===== src/rtl/matstore.sv =====
// Result-matrix writer: stores a rows/cols header and row-major FP32 elements to vmem.
// Optional MATSTORE_CANON_NAN_EN canonicalises NaN elements and adds a sticky nan_seen flag.
module matstore #(
  parameter int ADDR_W = 32,
  parameter int DIM_W  = 16
) (
  input  logic              clk,
  input  logic              reset,
  input  logic              start,
  input  logic [ADDR_W-1:0] addr_c,
  input  logic [DIM_W-1:0]  rows,
  input  logic [DIM_W-1:0]  cols,
  input  logic              in_valid,
  input  logic [31:0]       in_data,
  output logic              in_ready,
  output logic              mem_we,
  output logic [ADDR_W-1:0] mem_addr,
  output logic [31:0]       mem_wd,
  output logic              busy,
`ifdef MATSTORE_CANON_NAN_EN
  output logic              nan_seen,
`endif
  output logic              done
);

  localparam int TOT_W = 2 * DIM_W;

  typedef enum logic [2:0] {
    IDLE  = 3'd0,
    HDR_R = 3'd1,
    HDR_C = 3'd2,
    DATA  = 3'd3,
    DONE  = 3'd4
  } state_t;

  state_t             state_reg, state_next;
  logic [ADDR_W-1:0]  base_reg;
  logic [DIM_W-1:0]   rows_reg;
  logic [DIM_W-1:0]   cols_reg;
  logic [TOT_W-1:0]   total_reg;
  logic [TOT_W-1:0]   idx_reg;

  logic               start_acc;
  logic               data_fire;
  logic               last_elem;
  logic [ADDR_W-1:0]  data_addr;
  logic [31:0]        elem_wd;

  assign start_acc = (state_reg == IDLE) && start;
  assign data_fire = (state_reg == DATA) && in_valid;
  assign last_elem = (idx_reg == total_reg - TOT_W'(1));
  // Element address: base + 8 + 4*idx, wrapping silently at 2^ADDR_W.
  assign data_addr = base_reg + ADDR_W'(8) + (ADDR_W'(idx_reg) << 2);

`ifdef MATSTORE_CANON_NAN_EN
  logic in_is_nan;
  logic nan_seen_reg;

  assign in_is_nan = (in_data[30:23] == 8'hFF) && (in_data[22:0] != 23'd0);
  assign elem_wd   = in_is_nan ? 32'h7FC0_0000 : in_data;
  assign nan_seen  = nan_seen_reg;

  always_ff @(posedge clk or negedge reset) begin
    if (!reset) begin
      nan_seen_reg <= 1'b0;
    end else if (start_acc) begin
      nan_seen_reg <= 1'b0;
    end else if (data_fire && in_is_nan) begin
      nan_seen_reg <= 1'b1;
    end
  end
`else
  assign elem_wd = in_data;
`endif

  always_ff @(posedge clk or negedge reset) begin
    if (!reset) begin
      state_reg <= IDLE;
    end else begin
      state_reg <= state_next;
    end
  end

  always_ff @(posedge clk or negedge reset) begin
    if (!reset) begin
      base_reg  <= '0;
      rows_reg  <= '0;
      cols_reg  <= '0;
      total_reg <= '0;
      idx_reg   <= '0;
    end else if (start_acc) begin
      base_reg  <= addr_c;
      rows_reg  <= rows;
      cols_reg  <= cols;
      total_reg <= TOT_W'(rows) * TOT_W'(cols);
      idx_reg   <= '0;
    end else if (data_fire) begin
      idx_reg   <= idx_reg + TOT_W'(1);
    end
  end

  always_comb begin
    state_next = state_reg;
    case (state_reg)
      IDLE:    if (start) state_next = HDR_R;
      HDR_R:   state_next = HDR_C;
      HDR_C:   state_next = (total_reg == '0) ? DONE : DATA;
      DATA:    if (in_valid && last_elem) state_next = DONE;
      DONE:    state_next = IDLE;
      default: state_next = IDLE;
    endcase
  end

  // Memory port is combinational so each write lands on the edge closing its cycle.
  always_comb begin
    in_ready = 1'b0;
    mem_we   = 1'b0;
    mem_addr = '0;
    mem_wd   = '0;
    busy     = (state_reg != IDLE);
    done     = 1'b0;
    case (state_reg)
      HDR_R: begin
        mem_we   = 1'b1;
        mem_addr = base_reg;
        mem_wd   = 32'(rows_reg);
      end
      HDR_C: begin
        mem_we   = 1'b1;
        mem_addr = base_reg + ADDR_W'(4);
        mem_wd   = 32'(cols_reg);
      end
      DATA: begin
        in_ready = 1'b1;
        if (in_valid) begin
          mem_we   = 1'b1;
          mem_addr = data_addr;
          mem_wd   = elem_wd;
        end
      end
      DONE: begin
        done = 1'b1;
      end
      default: begin
      end
    endcase
  end

endmodule


===== config.mk =====
export PLATFORM = ihp-sg13g2
export DESIGN_NAME = matstore
export DESIGN_NICKNAME = d
export VERILOG_FILES = /design/src/rtl/matstore.sv
export SDC_FILE = /design/constraint.sdc
export NUM_CORES = 1
export LEC_CHECK = 0
export BUFFER_PORTS_ARGS = -buffer_cell sg13g2_buf_2
export CELL_PAD_IN_SITES_DETAIL_PLACEMENT = 0
export CELL_PAD_IN_SITES_GLOBAL_PLACEMENT = 1
export CORE_UTILIZATION = 44
export DETAILED_ROUTE_END_ITERATION = 10
export PLACE_DENSITY_LB_ADDON = 0.15
export SLEW_MARGIN = 20
export SYNTH_ARGS = -nofsm -noshare
export SYNTH_HDL_FRONTEND = slang
export SYNTH_SLANG_ARGS = --single-unit

===== constraint.sdc =====
create_clock -name clk -period 4.1 [get_ports clk]
set_clock_uncertainty 0.15 [all_clocks]
set_input_delay 0.41 -clock clk [delete_from_list [all_inputs] [get_ports clk]]
set_output_delay 0.41 -clock clk [all_outputs]
set_load 0.02 [all_outputs]

* Word level (Yosys, flattened, before mapping)
Index checks and enable logic that the tools add are counted.
W data, S select, Z words.
** Word-level totals
- Flip-flop bits (word level) :: 131
- Latch bits :: 0
- RAM bits :: 0
- ROM bits :: 0
- Bits of input ports :: 100
- Output and inout port bits :: 68
- Word-level logic and storage cells :: 42
- Memories kept :: 0
** Cells by class
- Add/sub/neg operators :: 5
- Multipliers :: 1
- Div/mod/pow operators :: 0
- $lt $le $gt $ge :: 0
- Eq/ne operators :: 7
- Shift operators :: 0
- Muxes and demuxes :: 14
- Bitwise operators :: 0
- Reduce and logical (&&, ||, !) cells :: 9
** Operator list (count)
- $pmux W32 S3 :: 2
- $mux W32 :: 4
- $add A32 B1 Y32 const B :: 1
- $add A32 B3 Y32 const B :: 1
- $add A32 B32 Y32 :: 1
- $add A32 B4 Y32 const B :: 1
- $eq A32 B32 Y1 :: 1
- $logic_not A32 Y1 :: 1
- $mul A16 B16 Y32 :: 1
- $sub A32 B1 Y32 const B :: 1
- $pmux W3 S4 :: 1
- $mux W3 :: 3
- $eq A3 B2 Y1 const B :: 2
- $eq A3 B1 Y1 const B :: 1
- $eq A3 B3 Y1 const B :: 1
- $logic_and A1 B1 Y1 :: 3
- $logic_not A3 Y1 :: 1
- $mux W1 :: 3
- $reduce_bool A3 Y1 :: 1
- $ne A2 B1 Y1 const B :: 1
- $ne A2 B2 Y1 const B :: 1
- $pmux W1 S2 :: 1
- $reduce_and A2 Y1 :: 1
- $reduce_bool A2 Y1 :: 1
- $reduce_or A2 Y1 :: 1

* Longest topological paths before layout
Gate-level depths: netlist of the first run.
- Depth after elaboration :: 5
- Mapped depth :: 38
- Mapped depth without buffers :: 26

* Worst setup path after synthesis of the first run
OpenSTA, ideal clock, no wires.
- Path type :: reg2out
- Start point :: register idx_reg[2]
- End point :: output mem_addr[31]
- Arrival time :: 3.677 ns
- Data required time :: 3.540 ns
- Path slack :: -0.137 ns
- Cell stages (with the launch flop) :: 34
- Path buffers :: 7
- Cells stage by stage :: dfrbpq_1 > buf_1 > and2_1 > buf_1 > nand4_1 > buf_1 > o21ai_1 > o21ai_1 > buf_2 > nand2b_1 > buf_2 > a22oi_1 > o21ai_1 > buf_2 > a221oi_1 > nor3_2 > or4_1 > buf_2 > o21ai_1 > o21ai_1 > a21oi_1 > a21o_1 > o21ai_1 > a221oi_1 > a21oi_1 > o21ai_1 > a22oi_1 > nor2b_1 > a21oi_1 > a221oi_1 > nor2_1 > a221oi_1 > xnor2_1 > o21ai_1
** On the way
- Cells in the longest elaborated chain, start to end :: 3
** Ends and longest elaborated chain
- start, declared :: line 41 : logic [TOT_W-1:0] idx_reg;
- start signal, assigned :: line 98 : idx_reg <= idx_reg + TOT_W'(1);
- $add A32 B32 Y32 :: line 53 : assign data_addr = base_reg + ADDR_W'(8) + (ADDR_W'(idx_reg) << 2);
- $mux W32 :: line 135 : if (in_valid) begin
- $pmux W32 S3 :: line 122 : case (state_reg)
- end, declared :: line 17 : output logic [ADDR_W-1:0] mem_addr,
Every way passes these cells.

* Worst setup path in the final report of the first run
- Start point :: register base_reg[3]
- End point :: output mem_addr[31]
** On the way
- Cells in the longest elaborated chain, start to end :: 4
- Elaborated cells between the ends (all ways) :: 5
- Those cells by class :: add/sub: 3; mux: 2
** Ends and longest elaborated chain
- start, declared :: line 37 : logic [ADDR_W-1:0] base_reg;
- start signal, assigned :: line 92 : base_reg <= addr_c;
- $add A32 B4 Y32 :: line 53
- $add A32 B32 Y32 :: line 53
- $mux W32 :: line 135
- $pmux W32 S3 (*) :: line 122
Mark *: on every way between the ends. The rest lies on a longest branch, timed or not.

==> results of run 1 <==
where the power goes:
group,total (W),switching [W],internal (W)
Sequential,0.00270,0.000284,0.00242
Combinational,0.0105,0.00563,0.00490
Clock,0.00233,0.000599,0.00173
final cells by class:
type	count	area share, %
clock inverter	3	0.03303
multi-input combinational	2790	58.95
inverter	95	1.053
clock buffer	49	4.495
timing repair buffer	1357	22.47
sequential	131	13.00
cells in the mapped netlist:
cell      count
nand2_1     526
xnor2_1     408
o21ai_1     373
nor2_1      254
buf_1       250
a21oi_1     176
xor2_1      163
and2_1      134
dfrbpq_1    131
a22oi_1     104
inv_1        94
or2_1        89
mux2_1       79
nand2b_1     67
nand3_1      65
nor2b_1      60
nor3_1       56
buf_2        55
a21o_1       52
nand4_1      50
a221oi_1     41
buf_4        25
buf_8        25
nor4_1       25
and3_1       17
nand3b_1     12
and4_1        9
or3_1         8
a21oi_2       6
nor3_2        4
nand2_2       3
nor4_2        3
or4_1         3
buf_16        1
inv_2         1
mux4_1        1
nand2b_2      1
nor2_2        1
tightest hold or removal path, stage by stage:
cell     delay (ns)
buf_2          0.06
nand2_1        0.03
o21ai_1        0.04
layer usage:
metal	GRT usage, %	wire length, µm
Metal5	0	14
Metal4	0.7521	4908
Metal3	17.12	40440
Metal2	29.45	53140
worst max path at each step:
stage                            startpoint                         to  slack, ns
finish              base_reg[3]$_DFFE_PN0P_               mem_addr[31]      -0.70
detailed placement                  cols[6]  total_reg[30]$_DFFE_PN0P_      -0.61
floorplan                           cols[2]  total_reg[29]$_DFFE_PN0P_      -0.01
CTS                 base_reg[6]$_DFFE_PN0P_               mem_addr[31]      -0.58
global placement                    cols[6]  total_reg[29]$_DFFE_PN0P_      -0.50
global route        base_reg[3]$_DFFE_PN0P_               mem_addr[31]      -1.00
logic make-up (layout without fill, tap and decap cells):
kind of cell    after synthesis  count (layout)  share of synthesized area (%)
mux                          80              80                          3.769
buf+inv                     451            1504                          9.810
simple gates               1387            1387                          29.67
compound gates              752             752                          19.09
flops                       131             131                          16.44
xor+xnor                    571             571                          21.23
stage by stage:
stage,cell area [µm²],setup TNS [ns],cells
floorplan,39150,-0.01150,3372
global placement,44450,-3.703,4127
detailed placement,44450,-5.419,4127
CTS,49210,-3.326,4465
global route,49440,-9.256,4425
finish,49440,-4.635,4425
what timing repair did:
item / 4_1_cts / 5_1_grt
pin swaps: 120 / 99
gates resized for setup: 97 / 96
hold buffers: 0 / 0
endpoints found under the setup margin: 14 / 37
setup buffers: 286 / 57
==> results.json, run 1 <==
{
  "syn-cell-area_mm2": 0.03905,
  "finalPower_w": 0.01556,
  "tightest_slew_ns": 0.3644,
  "drc": 0,
  "path_class": "flip-flop to output pin",
  "hold_class": "input port to flip-flop",
  "routed-via-count": 25620,
  "clk_latency_ns": 0.30,
  "clk_pin_slew_ns": 0.02,
  "die_height_um": 332.9,
  "ys_seq_elements": 131,
  "ff2ff_setup_slack_ns": 0.27,
  "critPathMaxFanout": 5,
  "finalNetCount": 4524,
  "slowest_stage": "dfrbpq_2",
  "worstReg2RegStart": "total_reg[0]$_DFFE_PN0P_",
  "cp.required_ns": 3.54,
  "whs_path_depth": 3,
  "root_buffer": "buf_16",
  "finalCritPeriodShare_pct": 117.1,
  "end_kind": "output pin",
  "ys_seq_area_share_pct": 16.44,
  "cts_htree_levels": 5,
  "numCtsBuffers": 49,
  "synth.avg_cell_area_um2": 11.58,
  "place_ws_ns": -0.6129,
  "syn_inst": 3372,
  "rr_worst_depth": 25,
  "synthesis.nets": 3472,
  "initial_core_util_pct": 44.50,
  "path_buf_inv": 6,
  "max_stage_delay_ns": 0.21,
  "rows": 78,
  "fillers": 5214,
  "cap_violations": 0,
  "synthTopCellsByArea": "dfrbpq_1 16%, xnor2_1 15%, nand2_1 9.8%",
  "grt_overflow": 0,
  "ir_drop_uv": 11370,
  "regArea_mm2": 0.006427,
  "relSlewSlack_pct": 85.47,
  "grt_pass1_vias": 25070,
  "cts_tree": "built",
  "clock_sinks": 131,
  "die_w_um": 332.9,
  "drt_iter0_drc": 1441,
  "finalWorstSetupSlack_ns": -0.7017,
  "yosys_warnings": 1,
  "place_congestion": 0.5126,
  "final_cell_mix": "1021 x buf_1, 500 x nand2_1, 408 x xnor2_1",
  "grt_max_degree": 17,
  "worstPathArrival_ns": 4.24,
  "syn2layout_area_growth_pct": 26.63,
  "fin_util_pct": 56.35,
  "antenna_left": 0,
  "multi_input_area_mm2": 0.02915,
  "drtPass1Iterations": 5,
  "violations": "fanout limit, setup timing",
  "io_buffers": 167,
  "final_hold_viol_count": 0,
  "crit_top_cell": "o21ai_1",
  "setup_violations": 14,
  "p_leak_nw": 2659,
  "rsz0062_at_grt": "yes",
  "core_area_mm2": 0.08774,
  "clockBufferDepth": 3,
  "min_to": "base_reg[27]$_DFFE_PN0P_",
  "totalWireLength_um": 98500,
  "tap_cells": 0,
  "synth_top_area_share_pct": 16.44,
  "cp_top_family": "compound AO/OA/AOI/OAI gates",
  "cp_num_cells": 32,
  "timing.rr.end": "state_reg[0]$_DFFE_PN0P_",
  "min_period_ns": 4.802,
  "wl_per_cell_um": 22.26,
  "start_kind": "flip-flop",
  "synth_cell_type_count": 38,
  "drv_fanout": 1,
  "finalMaxSlewViolations": 0,
  "dp_hpwl_um": 79150,
  "diodes": 0,
  "die_area_mm2": 0.1108,
  "hold_ws_ns": 0.1232,
  "max_clock_freq_mhz": 208.3,
  "layout_commonest_cell": "buf_1",
  "grt_pass1_wl_um": 157800,
  "pwr_density_cell_mw_per_mm2": 314.8,
  "worstHoldStart": "addr_c[27]",
  "grt_usage_pct": 11.51,
  "status": "complete, but fails checks",
  "routed_via_density": 5.790,
  "layout-drive-gt1-share_pct": 10.96,
  "synth_top_cell_by_area": "dfrbpq_1",
  "antenna_found_initial": 0,
  "pin_count": 168
}
(Power assumes the default switching activity.)
==> inputs of run 2 (changes only) <==
Settings changed: CORE_ASPECT_RATIO set to 1.5.
==> results.json, run 2 (same netlist as run 1, synthesis figures left out) <==
{
  "status": "complete, but fails checks",
  "violations": "fanout limit, setup timing",
  "switchingPower_w": 0.006588,
  "finalNetCount": 4534,
  "tns_ns": -4.781,
  "layout_commonest_cell": "buf_1",
  "pwr-share-clk_pct": 14.9,
  "cts_htree_levels": 5,
  "cap_violations": 0,
  "seqPwrFrac_pct": 17.3,
  "ir_drop_uv": 10810,
  "grt_overflow": 0,
  "finalMaxSlewViolations": 0,
  "layout.cells.non_filler": 4437,
  "post-place-cells": 4196,
  "place_congestion": 0.5180,
  "drtPass1Iterations": 5,
  "finalWorstSetupSlack_ns": -0.6319,
  "start_kind": "flip-flop",
  "drt_iter0_drc": 1808,
  "totalWireLength_um": 104800,
  "drv_fanout": 1,
  "pwr-share-comb_pct": 67.8,
  "power.share.switching_pct": 42.34,
  "rows": 96,
  "setup_violations": 16,
  "rsz0062_at_grt": "yes",
  "crit_top_cell": "o21ai_1",
  "min_period_ns": 4.732,
  "cts_tree": "built",
  "hold_class": "input port to flip-flop",
  "clk_latency_ns": 0.30,
  "antenna_found_initial": 3,
  "antenna_left": 0,
  "numCtsBuffers": 49,
  "p_leak_nw": 2642,
  "core_area_mm2": 0.08814,
  "cp.required_ns": 3.54,
  "finalCritPeriodShare_pct": 115.4,
  "ctsHoldBuffers": 0,
  "routed_via_density": 5.896,
  "fin_util_pct": 57.15,
  "die_area_mm2": 0.1112,
  "grt_pass1_wl_um": 160600,
  "routed-via-count": 26160,
  "max_clock_freq_mhz": 211.3,
  "grt_usage_pct": 12.04,
  "pin_count": 168,
  "io_buffers": 167,
  "initial_core_util_pct": 44.30,
  "die_w_um": 278.2,
  "placed_area_mm2": 0.04536,
  "clk_pin_slew_ns": 0.02,
  "layout-drive-gt1-share_pct": 10.46,
  "max_stage_delay_ns": 0.22,
  "die_height_um": 399.8,
  "path_class": "flip-flop to output pin",
  "slowest_stage": "a221oi_1",
  "critPathMaxFanout": 5,
  "wl_per_cell_um": 23.61,
  "pwr_density_cell_mw_per_mm2": 308.9,
  "final_cell_mix": "1029 x buf_1, 508 x nand2_1, 408 x xnor2_1",
  "clockBufferDepth": 3,
  "relSlewSlack_pct": 81.30,
  "clock_sinks": 131,
  "ff2ff_setup_slack_ns": 0.32,
  "fin_area_mm2": 0.05037,
  "tightest_slew_ns": 0.4688,
  "p_int_w": 0.008969,
  "final_hold_viol_count": 0,
  "drc": 0,
  "root_buffer": "buf_16",
  "grt_pass1_vias": 24130,
  "end_kind": "output pin",
  "worstPathArrival_ns": 4.17,
  "grt_max_degree": 17,
  "dp_hpwl_um": 86660,
  "syn2layout_area_growth_pct": 29.00,
  "tap_cells": 0
}
==> run 2: cell types whose count changed in the layout (fill, tap and decap cells not counted), sizes merged <==
cell,previous run,this run
antennanp,0,2
buf,1406,1416
==> run 2: area by class of cell <==
cell class | instances | area [µm²]
timing repair buffer | 1367 | 12120
antenna | 2 | 10.89
clock buffer | 49 | 2223
inverter | 95 | 518.9
sequential | 131 | 6423
multi-input combinational | 2790 | 29060
fill | 5274 | 37770
clock inverter | 3 | 16.33
==> run 2: worst max-delay path, delay by kind of cell, from the launching register on <==
| kind | cells | cell delay (ns) |
|---|---|---|
| buf+inv | 9 | 0.98 |
| simple gates | 7 | 0.92 |
| flops | 1 | 0.18 |
| compound gates | 14 | 1.67 |
| xor+xnor | 1 | 0.11 |
==> run 2: repair_timing <==
item | in CTS | in global routing
setup buffers | 129 | 65
setup endpoints to repair | 15 | 26
endpoints found under the hold margin | 0 | 0
cloned | 0 | 0
pin swaps | 129 | 101
resized for setup | 115 | 55
==> run 2: final timing paths <==
path,start,to,cells after the start
hold / removal,addr_c[8],base_reg[8]$_DFFE_PN0P_,3
hold reg to reg,rows_reg[14]$_DFFE_PN0P_,rows_reg[14]$_DFFE_PN0P_,2
min in group asynchronous,reset,idx_reg[6]$_DFFE_PN0P_,1
setup reg to reg,state_reg[1]$_DFFE_PN0P_,idx_reg[31]$_DFFE_PN0P_,24
max in group asynchronous,reset,total_reg[23]$_DFFE_PN0P_,5
setup / recovery,base_reg[3]$_DFFE_PN0P_,mem_addr[31],31
==> run 2: layer usage <==
metal / wire length, µm / track usage [%] / vias to the layer above / share of wire [%]
Metal5: 138 / 0 / - / 0.13
Metal4: 7549 / 0.7764 / 20 / 7.2
Metal1: - / - / 13400 / -
Metal3: 39530 / 16.19 / 1085 / 38
Metal2: 57540 / 32.86 / 11650 / 55
==> run 2: stage by stage <==
stage / power (W) / hold slack, ns / setup WS [ns]
4_1_cts: 0.01499 / 0.08839 / -0.7244
3_3_place_gp: 0.01207 / 0.1259 / -0.5912
6_report: 0.01556 / 0.1284 / -0.6319
3_5_place_dp: 0.01234 / 0.1268 / -0.6903
5_1_grt: 0.01680 / 0.08674 / -0.9786
2_1_floorplan: 0.009232 / 0.1130 / -0.01150
==> run 2: power by group through the flow <==
stage               Combinational (W)  Sequential (W)  Clock (W)
CTS                           0.00998         0.00268    0.00233
global route                   0.0117         0.00273    0.00240
detailed placement            0.00965         0.00269          0
global placement              0.00940         0.00267          0
floorplan                     0.00670         0.00253          0
finish                         0.0105         0.00269    0.00233
